Note: the PDK is modified. The flow below ran on ASAP7 with modified .lib files, in which the cells' delays, pin capacitances and power were randomly rescaled. The results are therefore not those of the original ASAP7. The other PDK files (.lef, .gds, wire RC) are unchanged.

$ cat config.mk
export PLATFORM = asap7
export DESIGN_NAME = cambio_dispenser
export DESIGN_NICKNAME = d
export VERILOG_FILES = /design/src/rtl/cambio_dispenser.sv
export SDC_FILE = /design/constraint.sdc
export NUM_CORES = 1
export LEC_CHECK = 0
export ABC_AREA = 1
export BC_NLDM_LIB_FILES = /design/modified/asap7sc7p5t_AO_RVT_FF_nldm_211120.lib /design/modified/asap7sc7p5t_INVBUF_RVT_FF_nldm_220122.lib /design/modified/asap7sc7p5t_OA_RVT_FF_nldm_211120.lib /design/modified/asap7sc7p5t_SIMPLE_RVT_FF_nldm_211120.lib /design/modified/asap7sc7p5t_SEQ_RVT_FF_nldm_220123.lib
export BUFFER_PORTS_ARGS = -buffer_cell BUFx2_ASAP7_75t_R
export CORE_MARGIN = 1
export CORE_UTILIZATION = 62
export CORNER = BC
export CTS_BUF_LIST = BUFx8_ASAP7_75t_R
export CTS_CLUSTER_SIZE = 25
export DETAILED_ROUTE_END_ITERATION = 12
export GPL_ROUTABILITY_DRIVEN = 0
export MAX_ROUTING_LAYER = M5
export PLACE_DENSITY = 0.88
export SLEW_MARGIN = 5
export SYNTH_ARGS = -nofsm -noshare
export SYNTH_HDL_FRONTEND = slang
export SYNTH_SLANG_ARGS = --single-unit
$ cat constraint.sdc
# times in ps, capacitances in fF
create_clock -name clk -period 510 [get_ports clk]
set_clock_uncertainty 15 [all_clocks]
set_input_delay 51 -clock clk [delete_from_list [all_inputs] [get_ports clk]]
set_output_delay 51 -clock clk [all_outputs]
set_load 2 [all_outputs]
$ cat src/rtl/cambio_dispenser.sv
// Change-coin hopper controller: latches the change owed on a vend event and pays it out
// greedily, one coin per request/acknowledge handshake, with an acknowledge timeout.
//
// state   | meaning
// --------+----------------------------------------------------------------
// S_IDLE  | waiting for start; done pulses here after a payout or zero change
// S_EJECT | one eject line held, waiting for coin_ack or timeout
// S_GAP   | one hopper-recovery cycle between coins, no eject asserted
// S_FAULT | hopper stalled; sticky until reset
module cambio_dispenser #(
    parameter int unsigned DENOM_HI    = 2,
    parameter int unsigned DENOM_LO    = 1,
    parameter int unsigned ACK_TIMEOUT = 15
) (
    input  logic       clk,
    input  logic       reset,
    input  logic       start,
    input  logic [3:0] cambio,
    input  logic       coin_ack,
    output logic       eject_hi,
    output logic       eject_lo,
    output logic       busy,
    output logic       done,
    output logic       fault,
    output logic [3:0] remaining
);

    localparam logic [3:0] DHI = 4'(DENOM_HI);
    localparam logic [3:0] DLO = 4'(DENOM_LO);
    localparam logic [3:0] TMO = 4'(ACK_TIMEOUT);

    typedef enum logic [1:0] {
        S_IDLE  = 2'd0,
        S_EJECT = 2'd1,
        S_GAP   = 2'd2,
        S_FAULT = 2'd3
    } state_t;

    state_t     state_q, state_d;
    logic [3:0] remaining_q, remaining_d;
    logic [3:0] cnt_q, cnt_d;
    logic       eject_hi_q, eject_hi_d;
    logic       eject_lo_q, eject_lo_d;
    logic       busy_q, busy_d;
    logic       done_q, done_d;
    logic       fault_q, fault_d;
    logic [3:0] denom;
    logic [3:0] cnt_inc;

    always_comb begin
        denom   = eject_hi_q ? DHI : DLO;
        cnt_inc = cnt_q + 4'd1;
    end

    always_comb begin
        state_d     = state_q;
        remaining_d = remaining_q;
        cnt_d       = cnt_q;
        eject_hi_d  = eject_hi_q;
        eject_lo_d  = eject_lo_q;
        busy_d      = busy_q;
        done_d      = 1'b0;
        fault_d     = fault_q;

        case (state_q)
            S_IDLE: begin
                eject_hi_d = 1'b0;
                eject_lo_d = 1'b0;
                busy_d     = 1'b0;
                cnt_d      = '0;
                if (start) begin
                    remaining_d = cambio;
                    if (cambio == '0) begin
                        done_d = 1'b1;
                    end else begin
                        state_d    = S_EJECT;
                        busy_d     = 1'b1;
                        eject_hi_d = (cambio >= DHI);
                        eject_lo_d = (cambio < DHI);
                    end
                end
            end
            S_EJECT: begin
                // An ack landing in the timeout cycle still counts as a paid coin.
                if (coin_ack) begin
                    if (remaining_q >= denom) begin
                        remaining_d = remaining_q - denom;
                    end
                    eject_hi_d = 1'b0;
                    eject_lo_d = 1'b0;
                    cnt_d      = '0;
                    state_d    = S_GAP;
                end else if (cnt_inc >= TMO) begin
                    eject_hi_d = 1'b0;
                    eject_lo_d = 1'b0;
                    fault_d    = 1'b1;
                    cnt_d      = cnt_inc;
                    state_d    = S_FAULT;
                end else begin
                    cnt_d = cnt_inc;
                end
            end
            S_GAP: begin
                if (remaining_q == '0) begin
                    busy_d  = 1'b0;
                    done_d  = 1'b1;
                    state_d = S_IDLE;
                end else begin
                    eject_hi_d = (remaining_q >= DHI);
                    eject_lo_d = (remaining_q < DHI);
                    state_d    = S_EJECT;
                end
            end
            S_FAULT: begin
                eject_hi_d = 1'b0;
                eject_lo_d = 1'b0;
                busy_d     = 1'b1;
                fault_d    = 1'b1;
            end
            default: begin
                state_d = S_IDLE;
            end
        endcase
    end

    always_ff @(posedge clk) begin
        if (reset) begin
            state_q     <= S_IDLE;
            remaining_q <= '0;
            cnt_q       <= '0;
            eject_hi_q  <= 1'b0;
            eject_lo_q  <= 1'b0;
            busy_q      <= 1'b0;
            done_q      <= 1'b0;
            fault_q     <= 1'b0;
        end else begin
            state_q     <= state_d;
            remaining_q <= remaining_d;
            cnt_q       <= cnt_d;
            eject_hi_q  <= eject_hi_d;
            eject_lo_q  <= eject_lo_d;
            busy_q      <= busy_d;
            done_q      <= done_d;
            fault_q     <= fault_d;
        end
    end

    assign eject_hi  = eject_hi_q;
    assign eject_lo  = eject_lo_q;
    assign busy      = busy_q;
    assign done      = done_q;
    assign fault     = fault_q;
    assign remaining = remaining_q;

endmodule

$ cat asap7_excerpts/config.mk
# Some lines of asap7/config.mk
# The design's config.mk overrides what is set with ?=.
export DONT_USE_CELLS          = *x1p*_ASAP7* *xp*_ASAP7*
export DONT_USE_CELLS          += SDF* ICG*
export PLACE_DENSITY ?= 0.60
export MIN_ROUTING_LAYER       ?= M2
export MIN_CLK_ROUTING_LAYER   ?= M4
export MAX_ROUTING_LAYER       ?= M7
$ cat asap7_excerpts/tech.lef
# Some lines of asap7/lef/asap7_tech_1x_201209.lef
LAYER M2
  TYPE ROUTING ;
  DIRECTION HORIZONTAL ;
  WIDTH 0.018 ;
  PITCH 0.045 0.036 ;
END M2
LAYER M3
  TYPE ROUTING ;
  DIRECTION VERTICAL ;
  PITCH 0.036 ;
  WIDTH 0.018 ;
END M3
LAYER M4
  TYPE ROUTING ;
  DIRECTION HORIZONTAL ;
  PITCH 0.048 ;
  WIDTH 0.024 ;
END M4
LAYER M5
  TYPE ROUTING ;
  DIRECTION VERTICAL ;
  PITCH 0.048 ;
  WIDTH 0.024 ;
END M5
LAYER M6
  TYPE ROUTING ;
  DIRECTION HORIZONTAL ;
  PITCH 0.064 ;
  WIDTH 0.032 ;
END M6
LAYER M7
  TYPE ROUTING ;
  DIRECTION VERTICAL ;
  PITCH 0.064 ;
  WIDTH 0.032 ;
  TYPE ROUTING ;
  DIRECTION VERTICAL ;
END M7
# Some lines of asap7/lef/asap7sc7p5t_28_R_1x_220121a.lef
SITE asap7sc7p5t
  CLASS CORE ;
  SIZE 0.054 BY 0.270 ;
END asap7sc7p5t
$ cat asap7_excerpts/setRC.tcl
# Some lines of asap7/setRC.tcl
# Resistance in kohm and capacitance in fF, per um of wire. Final timing uses extracted values instead.
set_layer_rc -layer M2 -resistance 4.62311E-02 -capacitance 1.84542E-01
set_layer_rc -layer M3 -resistance 3.63251E-02 -capacitance 1.53955E-01
set_layer_rc -layer M4 -resistance 2.03083E-02 -capacitance 1.89434E-01
set_layer_rc -layer M5 -resistance 1.93005E-02 -capacitance 1.71593E-01
set_layer_rc -layer M6 -resistance 1.18619E-02 -capacitance 1.76146E-01
set_layer_rc -layer M7 -resistance 1.25311E-02 -capacitance 1.47030E-01
set_wire_rc -signal -resistance 3.23151E-02 -capacitance 1.73323E-01
set_wire_rc -clock -resistance 5.13971E-02 -capacitance 1.44549E-01
$ cat asap7_excerpts/modified/cells.lib
/* modified .lib (not the original values) */
/* An excerpt, not the whole library; the values are the modified ones that the flow read. It holds,
   for a selection of cell families, the type with the most instances after synthesis of run 1. Some
   cells of the worst setup path after synthesis of run 1 are included. Delay tables are given for
   some arcs of that path, cut to the rows and columns near its slews and loads. The other tables
   are samples, cut to their first index points. Units and nominal conditions, the same in each
   file, are given once. Everything else is left out. */
/* /design/modified/asap7sc7p5t_AO_RVT_FF_nldm_211120.lib (modified) */
library (asap7sc7p5t_AO_RVT_FF_nldm_211120) {
  delay_model : table_lookup;
  capacitive_load_unit (1,ff);
  leakage_power_unit : "1pW";
  time_unit : "1ps";
  voltage_unit : "1V";
  nom_voltage : 0.77;
  lu_table_template (delay_template_7x7_x1) {
    variable_1 : input_net_transition;
    variable_2 : total_output_net_capacitance;
  }
  power_lut_template (power_template_7x7_x1) {
    variable_1 : input_transition_time;
    variable_2 : total_output_net_capacitance;
  }
  cell (AOI21x1_ASAP7_75t_R) {
    area : 0.11664;
    leakage_power () {
      value : 147.043;
    }
    pin (Y) {
      direction : output;
      function : "(!A1 * !B) + (!A2 * !B)";
      max_capacitance : 23.04;
      timing () {
        related_pin : "A1";
        timing_sense : negative_unate;
        timing_type : combinational;
        cell_rise (delay_template_7x7_x1) {
          index_1 ("5, 10");
          index_2 ("0.36, 0.72");
          values ( \
            "7.63922, 8.96559", \
            "8.84269, 10.3172" \
          );
        }
      }
      internal_power () {
        related_pin : "B";
        when : "(!A1 * !A2)";
        rise_power (power_template_7x7_x1) {
          index_1 ("5, 10, 20");
          index_2 ("0.36, 0.72");
          values ( \
            "0.532672, 0.540514", \
            "0.523708, 0.528059", \
            "0.53067, 0.532226" \
          );
        }
      }
    }
    pin (A1) {
      direction : input;
      capacitance : 1.43816;
    }
    pin (A2) {
      direction : input;
      capacitance : 1.26413;
    }
    pin (B) {
      direction : input;
      capacitance : 1.44028;
    }
  }
}
/* /design/modified/asap7sc7p5t_INVBUF_RVT_FF_nldm_220122.lib (modified) */
library (asap7sc7p5t_INVBUF_RVT_FF_nldm_211120) {
  lu_table_template (delay_template_7x7_x1) {
    variable_1 : input_net_transition;
    variable_2 : total_output_net_capacitance;
  }
  cell (BUFx6f_ASAP7_75t_R) {
    area : 0.1458;
    leakage_power () {
      value : 375.739;
    }
    pin (Y) {
      direction : output;
      function : "A";
      max_capacitance : 184.32;
      timing () {
        related_pin : "A";
        timing_sense : positive_unate;
        timing_type : combinational;
        cell_rise (delay_template_7x7_x1) {
          index_1 ("5, 10, 20");
          index_2 ("2.88, 5.76");
          values ( \
            "10.0616, 11.5905", \
            "11.4797, 13.0008", \
            "13.7614, 15.3001" \
          );
        }
      }
    }
    pin (A) {
      direction : input;
      capacitance : 1.33316;
    }
  }
  cell (INVx1_ASAP7_75t_R) {
    area : 0.04374;
    leakage_power () {
      value : 66.8632;
    }
    pin (Y) {
      direction : output;
      function : "!A";
      max_capacitance : 46.08;
    }
    pin (A) {
      direction : input;
      capacitance : 0.574321;
    }
  }
  cell (INVx2_ASAP7_75t_R) {
    area : 0.05832;
    pin (Y) {
      direction : output;
      function : "!A";
      max_capacitance : 92.16;
      timing () {
        related_pin : "A";
        timing_sense : negative_unate;
        timing_type : combinational;
        cell_rise (delay_template_7x7_x1) {
          index_1 ("20, 40, 80, 160");
          index_2 ("1.44, 2.88, 5.76");
          values ( \
            "10.9844, 14.9797, 21.0657", \
            "14.6007, 19.885, 28.1429", \
            "19.6075, 26.8184, 37.816", \
            "27.0577, 36.4413, 51.3198" \
          );
        }
      }
    }
    pin (A) {
      direction : input;
      capacitance : 1.10918;
    }
  }
}
/* /design/modified/asap7sc7p5t_OA_RVT_FF_nldm_211120.lib (modified) */
library (asap7sc7p5t_OA_RVT_FF_nldm_211120) {
  lu_table_template (delay_template_7x7_x1) {
    variable_1 : input_net_transition;
    variable_2 : total_output_net_capacitance;
  }
  cell (OAI21x1_ASAP7_75t_R) {
    area : 0.11664;
    leakage_power () {
      value : 195.054;
    }
    pin (Y) {
      direction : output;
      function : "(!A1 * !A2) + (!B)";
      max_capacitance : 46.08;
      timing () {
        related_pin : "A1";
        timing_sense : negative_unate;
        timing_type : combinational;
        cell_rise (delay_template_7x7_x1) {
          index_1 ("5, 10, 20");
          index_2 ("0.72, 1.44");
          values ( \
            "9.60637, 12.0205", \
            "11.5032, 13.8794", \
            "14.6688, 17.6079" \
          );
        }
      }
    }
    pin (A1) {
      direction : input;
      capacitance : 1.35074;
    }
    pin (A2) {
      direction : input;
      capacitance : 1.17602;
    }
    pin (B) {
      direction : input;
      capacitance : 1.50299;
    }
  }
}
/* /design/modified/asap7sc7p5t_SIMPLE_RVT_FF_nldm_211120.lib (modified) */
library (asap7sc7p5t_SIMPLE_RVT_FF_nldm_250407) {
  lu_table_template (delay_template_7x7) {
    variable_1 : input_net_transition;
    variable_2 : total_output_net_capacitance;
  }
  power_lut_template (power_template_7x7) {
    variable_1 : input_transition_time;
    variable_2 : total_output_net_capacitance;
  }
  cell (AND2x2_ASAP7_75t_R) {
    area : 0.08748;
    pin (Y) {
      direction : output;
      function : "(A * B)";
      max_capacitance : 92.16;
      timing () {
        related_pin : "A";
        timing_sense : positive_unate;
        timing_type : combinational;
        cell_fall (delay_template_7x7) {
          index_1 ("5, 10, 20");
          index_2 ("1.44, 2.88");
          values ( \
            "14.7889, 17.0451", \
            "16.4898, 18.7461", \
            "19.8157, 22.0731" \
          );
        }
      }
    }
    pin (A) {
      direction : input;
      capacitance : 0.678632;
    }
    pin (B) {
      direction : input;
      capacitance : 0.692413;
    }
  }
  cell (AND3x1_ASAP7_75t_R) {
    area : 0.08748;
    cell_leakage_power : 148.309;
    leakage_power () {
      value : 148.309;
    }
    pin (Y) {
      direction : output;
      function : "(A * B * C)";
      max_capacitance : 46.08;
    }
    pin (A) {
      direction : input;
      capacitance : 0.783986;
    }
    pin (B) {
      direction : input;
      capacitance : 0.734936;
    }
    pin (C) {
      direction : input;
      capacitance : 0.7745;
    }
  }
  cell (NAND2x1_ASAP7_75t_R) {
    area : 0.08748;
    cell_leakage_power : 107.344;
    leakage_power () {
      value : 107.344;
    }
    pin (Y) {
      direction : output;
      function : "(!A) + (!B)";
      max_capacitance : 46.08;
      timing () {
        related_pin : "A";
        timing_sense : negative_unate;
        timing_type : combinational;
        cell_rise (delay_template_7x7) {
          index_1 ("10, 20, 40");
          index_2 ("0.72, 1.44, 2.88");
          values ( \
            "10.1455, 12.3209, 16.5529", \
            "13.2778, 15.8662, 20.2651", \
            "17.8119, 21.1384, 26.8701" \
          );
        }
      }
      timing () {
        related_pin : "B";
        timing_sense : negative_unate;
        timing_type : combinational;
        cell_fall (delay_template_7x7) {
          index_1 ("10, 20, 40");
          index_2 ("0.72, 1.44, 2.88");
          values ( \
            "6.71177, 8.6906, 11.9517", \
            "8.12859, 10.7554, 14.9297", \
            "9.73496, 13.2601, 18.7817" \
          );
        }
      }
      internal_power () {
        related_pin : "B";
        rise_power (power_template_7x7) {
          index_1 ("5, 10");
          index_2 ("0.72, 1.44");
          values ( \
            "0.349639, 0.382269", \
            "0.318892, 0.347201" \
          );
        }
      }
    }
    pin (A) {
      direction : input;
      capacitance : 1.08977;
    }
    pin (B) {
      direction : input;
      capacitance : 1.09136;
    }
  }
  cell (NOR2x2_ASAP7_75t_R) {
    area : 0.1458;
    cell_leakage_power : 244.05;
    leakage_power () {
      value : 244.05;
    }
    pin (Y) {
      direction : output;
      function : "(!A * !B)";
      max_capacitance : 92.16;
      timing () {
        related_pin : "B";
        timing_sense : negative_unate;
        timing_type : combinational;
        cell_fall (delay_template_7x7) {
          index_1 ("20, 40");
          index_2 ("1.44, 2.88");
          values ( \
            "12.2409, 15.8276", \
            "15.4083, 20.0706" \
          );
        }
      }
    }
    pin (A) {
      direction : input;
      capacitance : 2.12939;
    }
    pin (B) {
      direction : input;
      capacitance : 2.24885;
    }
  }
  cell (OR2x2_ASAP7_75t_R) {
    area : 0.08748;
    pin (Y) {
      direction : output;
      function : "(A) + (B)";
      max_capacitance : 92.16;
      timing () {
        related_pin : "B";
        timing_sense : positive_unate;
        timing_type : combinational;
        cell_rise (delay_template_7x7) {
          index_1 ("10, 20");
          index_2 ("1.44, 2.88");
          values ( \
            "14.2908, 16.5192", \
            "16.9283, 19.1541" \
          );
        }
      }
    }
    pin (A) {
      direction : input;
      capacitance : 0.499484;
    }
    pin (B) {
      direction : input;
      capacitance : 0.497677;
    }
  }
  cell (OR3x1_ASAP7_75t_R) {
    area : 0.08748;
    cell_leakage_power : 203.859;
    leakage_power () {
      value : 203.859;
    }
    pin (Y) {
      direction : output;
      function : "(A) + (B) + (C)";
      max_capacitance : 46.08;
    }
    pin (A) {
      direction : input;
      capacitance : 0.568715;
    }
    pin (B) {
      direction : input;
      capacitance : 0.533473;
    }
    pin (C) {
      direction : input;
      capacitance : 0.562253;
    }
  }
  cell (XOR2x2_ASAP7_75t_R) {
    area : 0.16038;
    cell_leakage_power : 353.293;
    leakage_power () {
      value : 353.293;
    }
    pin (Y) {
      direction : output;
      function : "(A * !B) + (!A * B)";
      max_capacitance : 92.16;
      timing () {
        related_pin : "A";
        timing_sense : non_unate;
        timing_type : combinational;
        cell_rise (delay_template_7x7) {
          index_1 ("5, 10, 20");
          index_2 ("1.44, 2.88");
          values ( \
            "28.3998, 31.5782", \
            "30.2038, 33.3873", \
            "33.3412, 36.5274" \
          );
        }
      }
    }
    pin (A) {
      direction : input;
      capacitance : 0.965951;
    }
    pin (B) {
      direction : input;
      capacitance : 1.04929;
    }
  }
}
/* /design/modified/asap7sc7p5t_SEQ_RVT_FF_nldm_220123.lib (modified) */
library (asap7sc7p5t_SEQ_RVT_FF_nldm_220123) {
  lu_table_template (delay_template_7x7) {
    variable_1 : input_net_transition;
    variable_2 : total_output_net_capacitance;
  }
  power_lut_template (passive_power_template_7x1) {
    variable_1 : input_transition_time;
  }
  cell (DFFHQNx1_ASAP7_75t_R) {
    area : 0.2916;
    leakage_power () {
      value : 221.526;
    }
    pin (QN) {
      direction : output;
      function : "IQN";
      max_capacitance : 46.08;
      timing () {
        related_pin : "CLK";
        timing_sense : non_unate;
        timing_type : rising_edge;
        cell_fall (delay_template_7x7) {
          index_1 ("5, 10");
          index_2 ("5.76, 11.52");
          values ( \
            "54.9638, 71.0714", \
            "56.6299, 72.7214" \
          );
        }
      }
    }
    pin (CLK) {
      direction : input;
      capacitance : 0.50113;
      internal_power () {
        when : "(!D * !QN)";
        fall_power (passive_power_template_7x1) {
          index_1 ("5, 10, 20");
          values ( \
            "0.839429, 0.832653, 0.826622" \
          );
        }
      }
    }
    pin (D) {
      direction : input;
      capacitance : 0.596496;
    }
    ff (IQN,IQNN) {
      clocked_on : "CLK";
      next_state : "!D";
    }
  }
}
(results with the modified .lib)
# The excerpt's cells in the synthesized netlist of run 1
# synth_cell_usage
cell	n	total_area_um2
INVx1	17	0.744
DFFHQNx1	15	4.374
NAND2x1	15	1.312
AND3x1	8	0.700
AOI21x1	7	0.816
OAI21x1	7	0.816
AND2x2	4	0.350
INVx2	4	0.233
NOR2x2	3	0.437
OR3x1	3	0.262
BUFx6f	2	0.292
XOR2x2	1	0.160
OR2x2	1	0.087
other types (17)	38	4.578
total	125	15.163

# Worst setup path after synthesis of run 1, arc by arc
# OpenSTA, ideal clock, no wires.
# synth_path_start
kind	register to register
launch_clk_at_ps	0.0
# synth_path_arcs
cell	arc	edges	in_slew_ps	load_cap_fF	arc_delay_ps	out_arrival_ps
DFFHQNx1	CLK to QN	rise to fall	0.0	6.55	55.5	55.5
INVx2	A to Y	fall to rise	45.6	5.74	29.4	84.9
NOR2x2	B to Y	rise to fall	36.4	2.60	18.4	103.4
NAND2x1	A to Y	fall to rise	21.0	1.59	16.6	120.0
OR2x2	B to Y	rise to rise	18.9	2.57	18.4	138.3
NAND2x1	B to Y	rise to fall	11.1	1.76	9.7	148.0
AND2x2	A to Y	fall to fall	13.7	2.13	18.8	166.8
NOR2x2	A to Y	fall to rise	9.0	0.60	9.1	175.9
# synth_path_end
arrival_ps	175.9
required_time_ps	479.8
setup_slack_ps	304.0

(results with the modified .lib)
==> impl_results.md, run 1 <==
* Nets at 150
* Min Tclk post-route at 276 ps
* Setup_tns at 0 ps
* Final period util at 54.2%
* Worst Tran Pin Value at 104 ps
* Total power at 0.294 mW
* Ports at 17
* Drt initial violations at 24
* Area grow syn2layout at 15.4%
* Register bit total from synthesis at 15
* Comb pwr share at 49.0%
* Largest net degree at the start of global routing at 12
* CP Launch Point: state_q[1]
* Buffers on Ports at 16
* M4 routed WL at 15 um
* Critical path endpoint category: flop
* Final ANT Viol Nets at 0
* Drt pass-1 iters at 2
* Synthesized Nets at 133
* Slew HR at 67.4%
* Hold buffers post-CTS at 0
* Worst hold path class: input port to flop
* Critical R2R Capture: remaining[1]
* Final core occ at 73.3%
* M3 Track Usage GR at 13.8%
* Crit Path Category: flop to flop
* Drt wl/cell at 1.47 um
* Achievable Freq at 3620 MHz
* FF-to-FF Start: state_q[1]
* Max_cap viols at 0
* Core area at 23.9 um^2
* Grt ovf at 0
* Total die area at 48.2 um^2
* Placement Rows at 18
* Drt total wl at 260 um
* Avg Inst Size Synth at 0.121 um^2
* Seq/Total Area, Yosys at 28.8%
* Hold Vio Cnt, Final at 0
* Final setup vio count at 0
* CP peak stage delay at 79 ps
* Clk Latency, worst-skew pair at 30 ps
* Die Span Y at 6.95 um
* Main combinational cell family by area after synthesis: simple AND/OR/NAND/NOR gates
* Antenna cell count at 0
* Post-DP HPWL at 206 um
* Vias in the first global route at 1038
* M3 WL post-DR at 129 um
* GRT Max-Usage Layer: M2
* WP data arrival at 281 ps
* Worst hold slack at 23.4 ps
* Worst VDD drop at 7.08 mV
* Worst reg-to-reg setup slack at 234 ps
* Clk network pwr share at 22.7%
* CTS Buffer Depth at 2
* CTS H-tree lvls at 1
* Slowest CP cell: DFFHQNx1
* Simple-Gate Fraction of Synth Area at 36.9%
* Via count at 1077
* Syn. warnings at 1
* M4 usage at 1.62%
* Starting Density at 63.5%
* Reg2reg path depth at 8
* Via-per-instance ratio at 6.08
* Distinct cells, synth at 30
* CTS root buf: BUFx8
* Status: finished clean
* Worst-path fanout max at 11
* Int Pwr at 0.195 mW
* CTS clk-pin slew, worst paths at 9 ps
* Synthesized instance count at 125
* Final slew viol count at 0
* Post-synthesis xor/xnor area fraction at 1.06%
* Layout cell share with drive strength beyond 1 at 36.2%
* Worst hold path stage count at 2
* Unrepaired setup endpoints after global routing: false
* # resized after CTS at 0
* Crit-path most repeated cell: NAND2x2
* Setup crit end: remaining[1]
* Mapped cell area at 15.2 um^2
* P per Cell Area at 16800 nW/um^2
* Clk sinks at 15
* Sequential share of power at 28.3%
* Data required time of the critical path at 515 ps
* Global-route track usage on M2 at 15.6%
* P_leak at 19.8 nW
* Psw at 0.0991 mW
* First-pass GRT wire length at 442 um
* # DRC at 0
* Final Non-Filler Cells at 177
* M2 wire length at 102 um
* Setup Fix Bufs, Post-CTS at 0
* CTS tree: built
* Worst setup SP type: flop
* Placed cells at 173
* Die Wd at 6.95 um
* GRT Overall Usage at 9.21%
* Adder-cell share of the synthesized area at 0%
* Sw Ratio at 33.7%
* Post-synthesis compound-gate area fraction at 21.9%
* CTS buffer count at 3
* Worst path cell trace: INVx5 > NOR2x2 > NAND2x2 > NAND2x2 > NAND2x2 > INVx4 > NAND2x1 > AND3x2
-- state kept, by name, indices dropped and copies added (netlist names) --
name,cells
busy,1
cnt_q,4
done,1
eject_hi,1
eject_lo,1
fault,1
remaining,4
state_q,2
-- cells by family after synthesis --
| group | count (synthesis) |
|---|---|
| DFF | 15 |
| xor gates and xnor gates | 1 |
| buffers and inverters | 28 |
| and+or+nand+nor | 51 |
| AOI/OAI and AO/OA | 30 |
-- critical path: cells and delay by family (launching register included) --
kind,cells,cell delay [ps]
and+or+nand+nor,6,135
DFF,1,79
buffers and inverters,2,34
-- power groups by stage --
stage	clock, mW	sequential [mW]	combinational, mW
floorplan	0	0.0788	0.137
global placement	0	0.0841	0.143
detailed placement	0	0.0843	0.144
CTS	0.0670	0.0831	0.145
global route	0.0685	0.0838	0.149
finish	0.0667	0.0831	0.144
-- layout make-up --
class | count | area, um^2
Clock inverter | 1 | 0.0437
Sequential cell | 15 | 4.37
Multi-Input combinational cell | 82 | 9.08
Fill cell | 112 | 6.39
Clock buffer | 3 | 0.525
Inverter | 24 | 1.25
Tap cell | 36 | 1.05
Timing Repair Buffer | 16 | 1.17
-- stage by stage --
| step | setup slack, ps | instance area, um^2 |
|---|---|---|
| final | 234 | 17.5 |
| after global routing | 228 | 17.5 |
| after CTS | 237 | 17.5 |
| after detailed placement | 234 | 16.9 |
| after global placement | 237 | 16.9 |
| after floorplan | 304 | 15.2 |
-- metal layers --
| metal | share of wire [%] | vias to the layer above |
|---|---|---|
| M4 | 5.8 | 17 |
| M7 | 0 | - |
| M5 | 5.0 | 0 |
| M1 | - | 434 |
| M2 | 39 | 563 |
| M3 | 50 | 63 |
| M6 | 0 | 0 |
-- worst min-delay path by stage --
| stage | from | end |
|---|---|---|
| after floorplan | busy | busy |
| after global placement | busy | busy |
| after detailed placement | busy | busy |
| after CTS | reset | eject_hi |
| after global routing | reset | eject_hi |
| final | reset | eject_hi |
-- placed cells by master (no fill, tap or decap) --
cell type and count:
AND2x2 4, AND3x1 8, AND3x2 2, AND3x4 1, AO21x1 6, AOI21x1 7
AOI22x1 1, BUFx2 16, BUFx8 3, DFFHQNx1 15, INVx1 18, INVx2 4
INVx4 2, INVx5 1, NAND2x1 15, NAND2x2 5, NAND3x1 3, NAND3x2 1
NOR2x1 2, NOR2x2 3, NOR3x1 1, OA211x2 1, OA21x2 6, OAI21x1 7
OAI22x1 2, OR2x2 1, OR3x1 3, OR4x1 2, XOR2x2 1
-- synthesized netlist by cell type (all sizes together) --
cell type	instances	area, um^2
INV	24	1.25
NAND2	20	2.04
DFFHQN	15	4.37
AND3	11	1.11
AOI21	7	0.816
OAI21	7	0.816
AO21	6	0.525
OA21	6	0.612
NOR2	5	0.612
AND2	4	0.350
BUF	4	0.452
NAND3	4	0.773
OR3	3	0.262
OAI22	2	0.292
OR4	2	0.204
AOI22	1	0.146
NOR3	1	0.160
OA211	1	0.117
OR2	1	0.0875
XOR2	1	0.160
Power figures use the tool's default switching activity.
==> inputs of run 2 (changes only) <==
--- a/config.mk
+++ b/config.mk
@@ -9,14 +9,14 @@
 export BC_NLDM_LIB_FILES = /design/modified/asap7sc7p5t_AO_RVT_FF_nldm_211120.lib /design/modified/asap7sc7p5t_INVBUF_RVT_FF_nldm_220122.lib /design/modified/asap7sc7p5t_OA_RVT_FF_nldm_211120.lib /design/modified/asap7sc7p5t_SIMPLE_RVT_FF_nldm_211120.lib /design/modified/asap7sc7p5t_SEQ_RVT_FF_nldm_220123.lib
 export BUFFER_PORTS_ARGS = -buffer_cell BUFx2_ASAP7_75t_R
 export CORE_MARGIN = 1
-export CORE_UTILIZATION = 62
+export CORE_UTILIZATION = 59
 export CORNER = BC
 export CTS_BUF_LIST = BUFx8_ASAP7_75t_R
 export CTS_CLUSTER_SIZE = 25
 export DETAILED_ROUTE_END_ITERATION = 12
 export GPL_ROUTABILITY_DRIVEN = 0
 export MAX_ROUTING_LAYER = M5
-export PLACE_DENSITY = 0.88
+export PLACE_DENSITY = 0.84
 export SLEW_MARGIN = 5
 export SYNTH_ARGS = -nofsm -noshare
 export SYNTH_HDL_FRONTEND = slang
==> constraint.sdc (replaced) <==
# times in ps, capacitances in fF
create_clock -name clk -period 280 [get_ports clk]
set_clock_uncertainty 15 [all_clocks]
set_input_delay 28 -clock clk [delete_from_list [all_inputs] [get_ports clk]]
set_output_delay 28 -clock clk [all_outputs]
set_load 2 [all_outputs]
(results with the modified .lib)
==> run 2 against run 1 <==
Sequential share of layout area decreased by 0.29 points. First-iteration DRC count decreased by 38%. Fmax increased by 26%. Sequential power increased by 77%. Cell area increased by 1.2%. Die area increased by 3.6%. Critical path depth decreased by 2. Worst setup slack got worse by 170 ps. Worst hold slack got worse by 23 ps. Clock-buffer cell count unchanged. Via count decreased by 0.84%. Critical path type unchanged. Largest power group unchanged.
==> impl_results.md, run 2 (synthesized netlist as in run 1, its figures left out) <==
* Placement Setup Slack at 63.6 ps (-170 ps)
* Final core occ at 72.5% (-0.74 points)
* Core area at 24.4 um^2 (+2.2%)
* GRT Overall Usage at 8.99% (-0.23 points)
* Grt ovf at 0 (unchanged)
* Nets at 152 (+1.3%)
* Drt initial violations at 15 (-38%)
* WP data arrival at 220 ps (-61 ps)
* Unrepaired setup endpoints after global routing: false
* CTS Buffer Depth at 2 (unchanged)
* Via-per-instance ratio at 5.97 (-1.9%)
* Worst setup SP type: flop
* Status: finished clean
* Drt wl/cell at 1.42 um (-3.0%)
* Sequential share of power at 27.0% (-1.3 points)
* Via count at 1068 (-0.84%)
* Clk network pwr share at 23.0% (+0.3 points)
* Worst VDD drop at 12.7 mV (+79%)
* Comb pwr share at 50.0% (+1.0 points)
* # resized after CTS at 0 (unchanged)
* Setup Fix Bufs, Post-CTS at 0 (unchanged)
* Data required time of the critical path at 281 ps (-234 ps)
* Post-DP HPWL at 206 um (-0.24%)
* Total die area at 50.0 um^2 (+3.6%)
* CTS buffer count at 3 (unchanged)
* Placement Rows at 18 (unchanged)
* Total power at 0.545 mW (+85%)
* Ports at 17 (unchanged)
* Most frequent cells in the layout: INVx1, BUFx2, NAND2x1, DFFHQNx1, AND3x1
* Final period util at 78.2% (+24 points)
* Die Span Y at 7.07 um (+1.8%)
* Final ANT Viol Nets at 0 (unchanged)
* First-pass GRT wire length at 454 um (+2.7%)
* Area grow syn2layout at 16.7%
* Clk Latency, worst-skew pair at 30 ps (about the same)
* Worst Tran Pin Value at 70.3 ps (-34.0 ps)
* Vias in the first global route at 1072 (+3.3%)
* Drt total wl at 255 um (-1.9%)
* Worst-path fanout max at 10 (-1)
* Layout cell share with drive strength beyond 1 at 37.8% (+1.6 points)
* Commonest non-fill, non-tap cell in the layout: INVx1
* Starting Density at 62.1% (-1.4 points)
* P per Cell Area at 30800 nW/um^2 (+83%)
* Hold Vio Cnt, Final at 0 (unchanged)
* CTS tree: built
* P_leak at 20.1 nW (+1.7%)
* Largest net degree at the start of global routing at 11 (-1)
* Critical path endpoint category: flop
* CTS H-tree lvls at 1 (unchanged)
* Filler Cells Inserted at 121 (+8.0%)
* Min Tclk post-route at 219 ps (-57.3 ps)
* Slew HR at 78.0% (+11 points)
* Buffers on Ports at 16 (unchanged)
* Setup_tns at 0 ps (unchanged)
* Clk sinks at 15 (unchanged)
* # DRC at 0 (unchanged)
* Int Pwr at 0.361 mW (+85%)
* PnR worst setup slack at 61.1 ps (-173 ps)
* Hold buffers post-CTS at 0 (unchanged)
* Sw Ratio at 33.8% (+0.13 points)
* Max_cap viols at 0 (unchanged)
* Final setup vio count at 0 (unchanged)
* Post-place instance area at 17.1 um^2 (+1.0%)
* Post-route cell area at 17.7 um^2 (+1.2%)
* Final slew viol count at 0 (unchanged)
* Crit Path Category: flop to flop
* Psw at 0.185 mW (+86%)
* Die Wd at 7.07 um (+1.8%)
* CTS clk-pin slew, worst paths at 9 ps (about the same)
* CTS root buf: BUFx8
* Antenna cell count at 0 (unchanged)
* Achievable Freq at 4570 MHz (+26%)
* Drt pass-1 iters at 3 (+1)
* Worst hold path class: input port to flop
[run 2: critical path, cell delays in order (launching register included)]
cell and delay [ps]:
DFFHQNx1 62, NOR2x2 27, BUFx3 26, NAND3x2 19, NAND2x2 16, OR3x1 24, AOI21x1 12
[run 2: power groups by stage]
| stage | Combinational, mW | Sequential (mW) | Clock (mW) |
|---|---|---|---|
| 6_report | 0.273 | 0.147 | 0.126 |
| 5_1_grt | 0.282 | 0.148 | 0.129 |
| 2_1_floorplan | 0.250 | 0.144 | 0 |
| 4_1_cts | 0.273 | 0.147 | 0.126 |
| 3_3_place_gp | 0.270 | 0.149 | 0 |
| 3_5_place_dp | 0.272 | 0.150 | 0 |
[run 2: final cells by class]
cell class	instances	area [um^2]	area share (%)
clock buffer	3	0.525	2.97
sequential	15	4.37	24.7
inverter	24	1.25	7.08
multi-input combinational	82	9.08	51.3
tap	36	1.05	5.93
timing repair buffer	18	1.34	7.58
clock inverter	1	0.0729	0.412
[run 2: metrics by stage]
| step | hold slack, ps | instances |
|---|---|---|
| global placement | 32.6 | 175 |
| finish | 0.325 | 179 |
| detailed placement | 32.4 | 175 |
| floorplan | 29.7 | 125 |
| global route | 1.36 | 179 |
| CTS | 0.408 | 179 |
[run 2: worst paths after layout]
kind	end	cells past startpoint	slack, ps	startpoint
min reg2reg	busy	2	36	busy
max	remaining[2]	6	61	state_q[0]
min	busy	2	0.3	reset
max reg2reg	remaining[2]	6	61	state_q[0]
[run 2: per-layer routing]
metal,global-route usage [%],routed length (um),vias up
M1,-,-,439
M2,15.0,102,563
M3,14.5,125,53
M4,1.75,18,13
M5,2.22,8,0
M6,-,0,0
M7,-,0,-
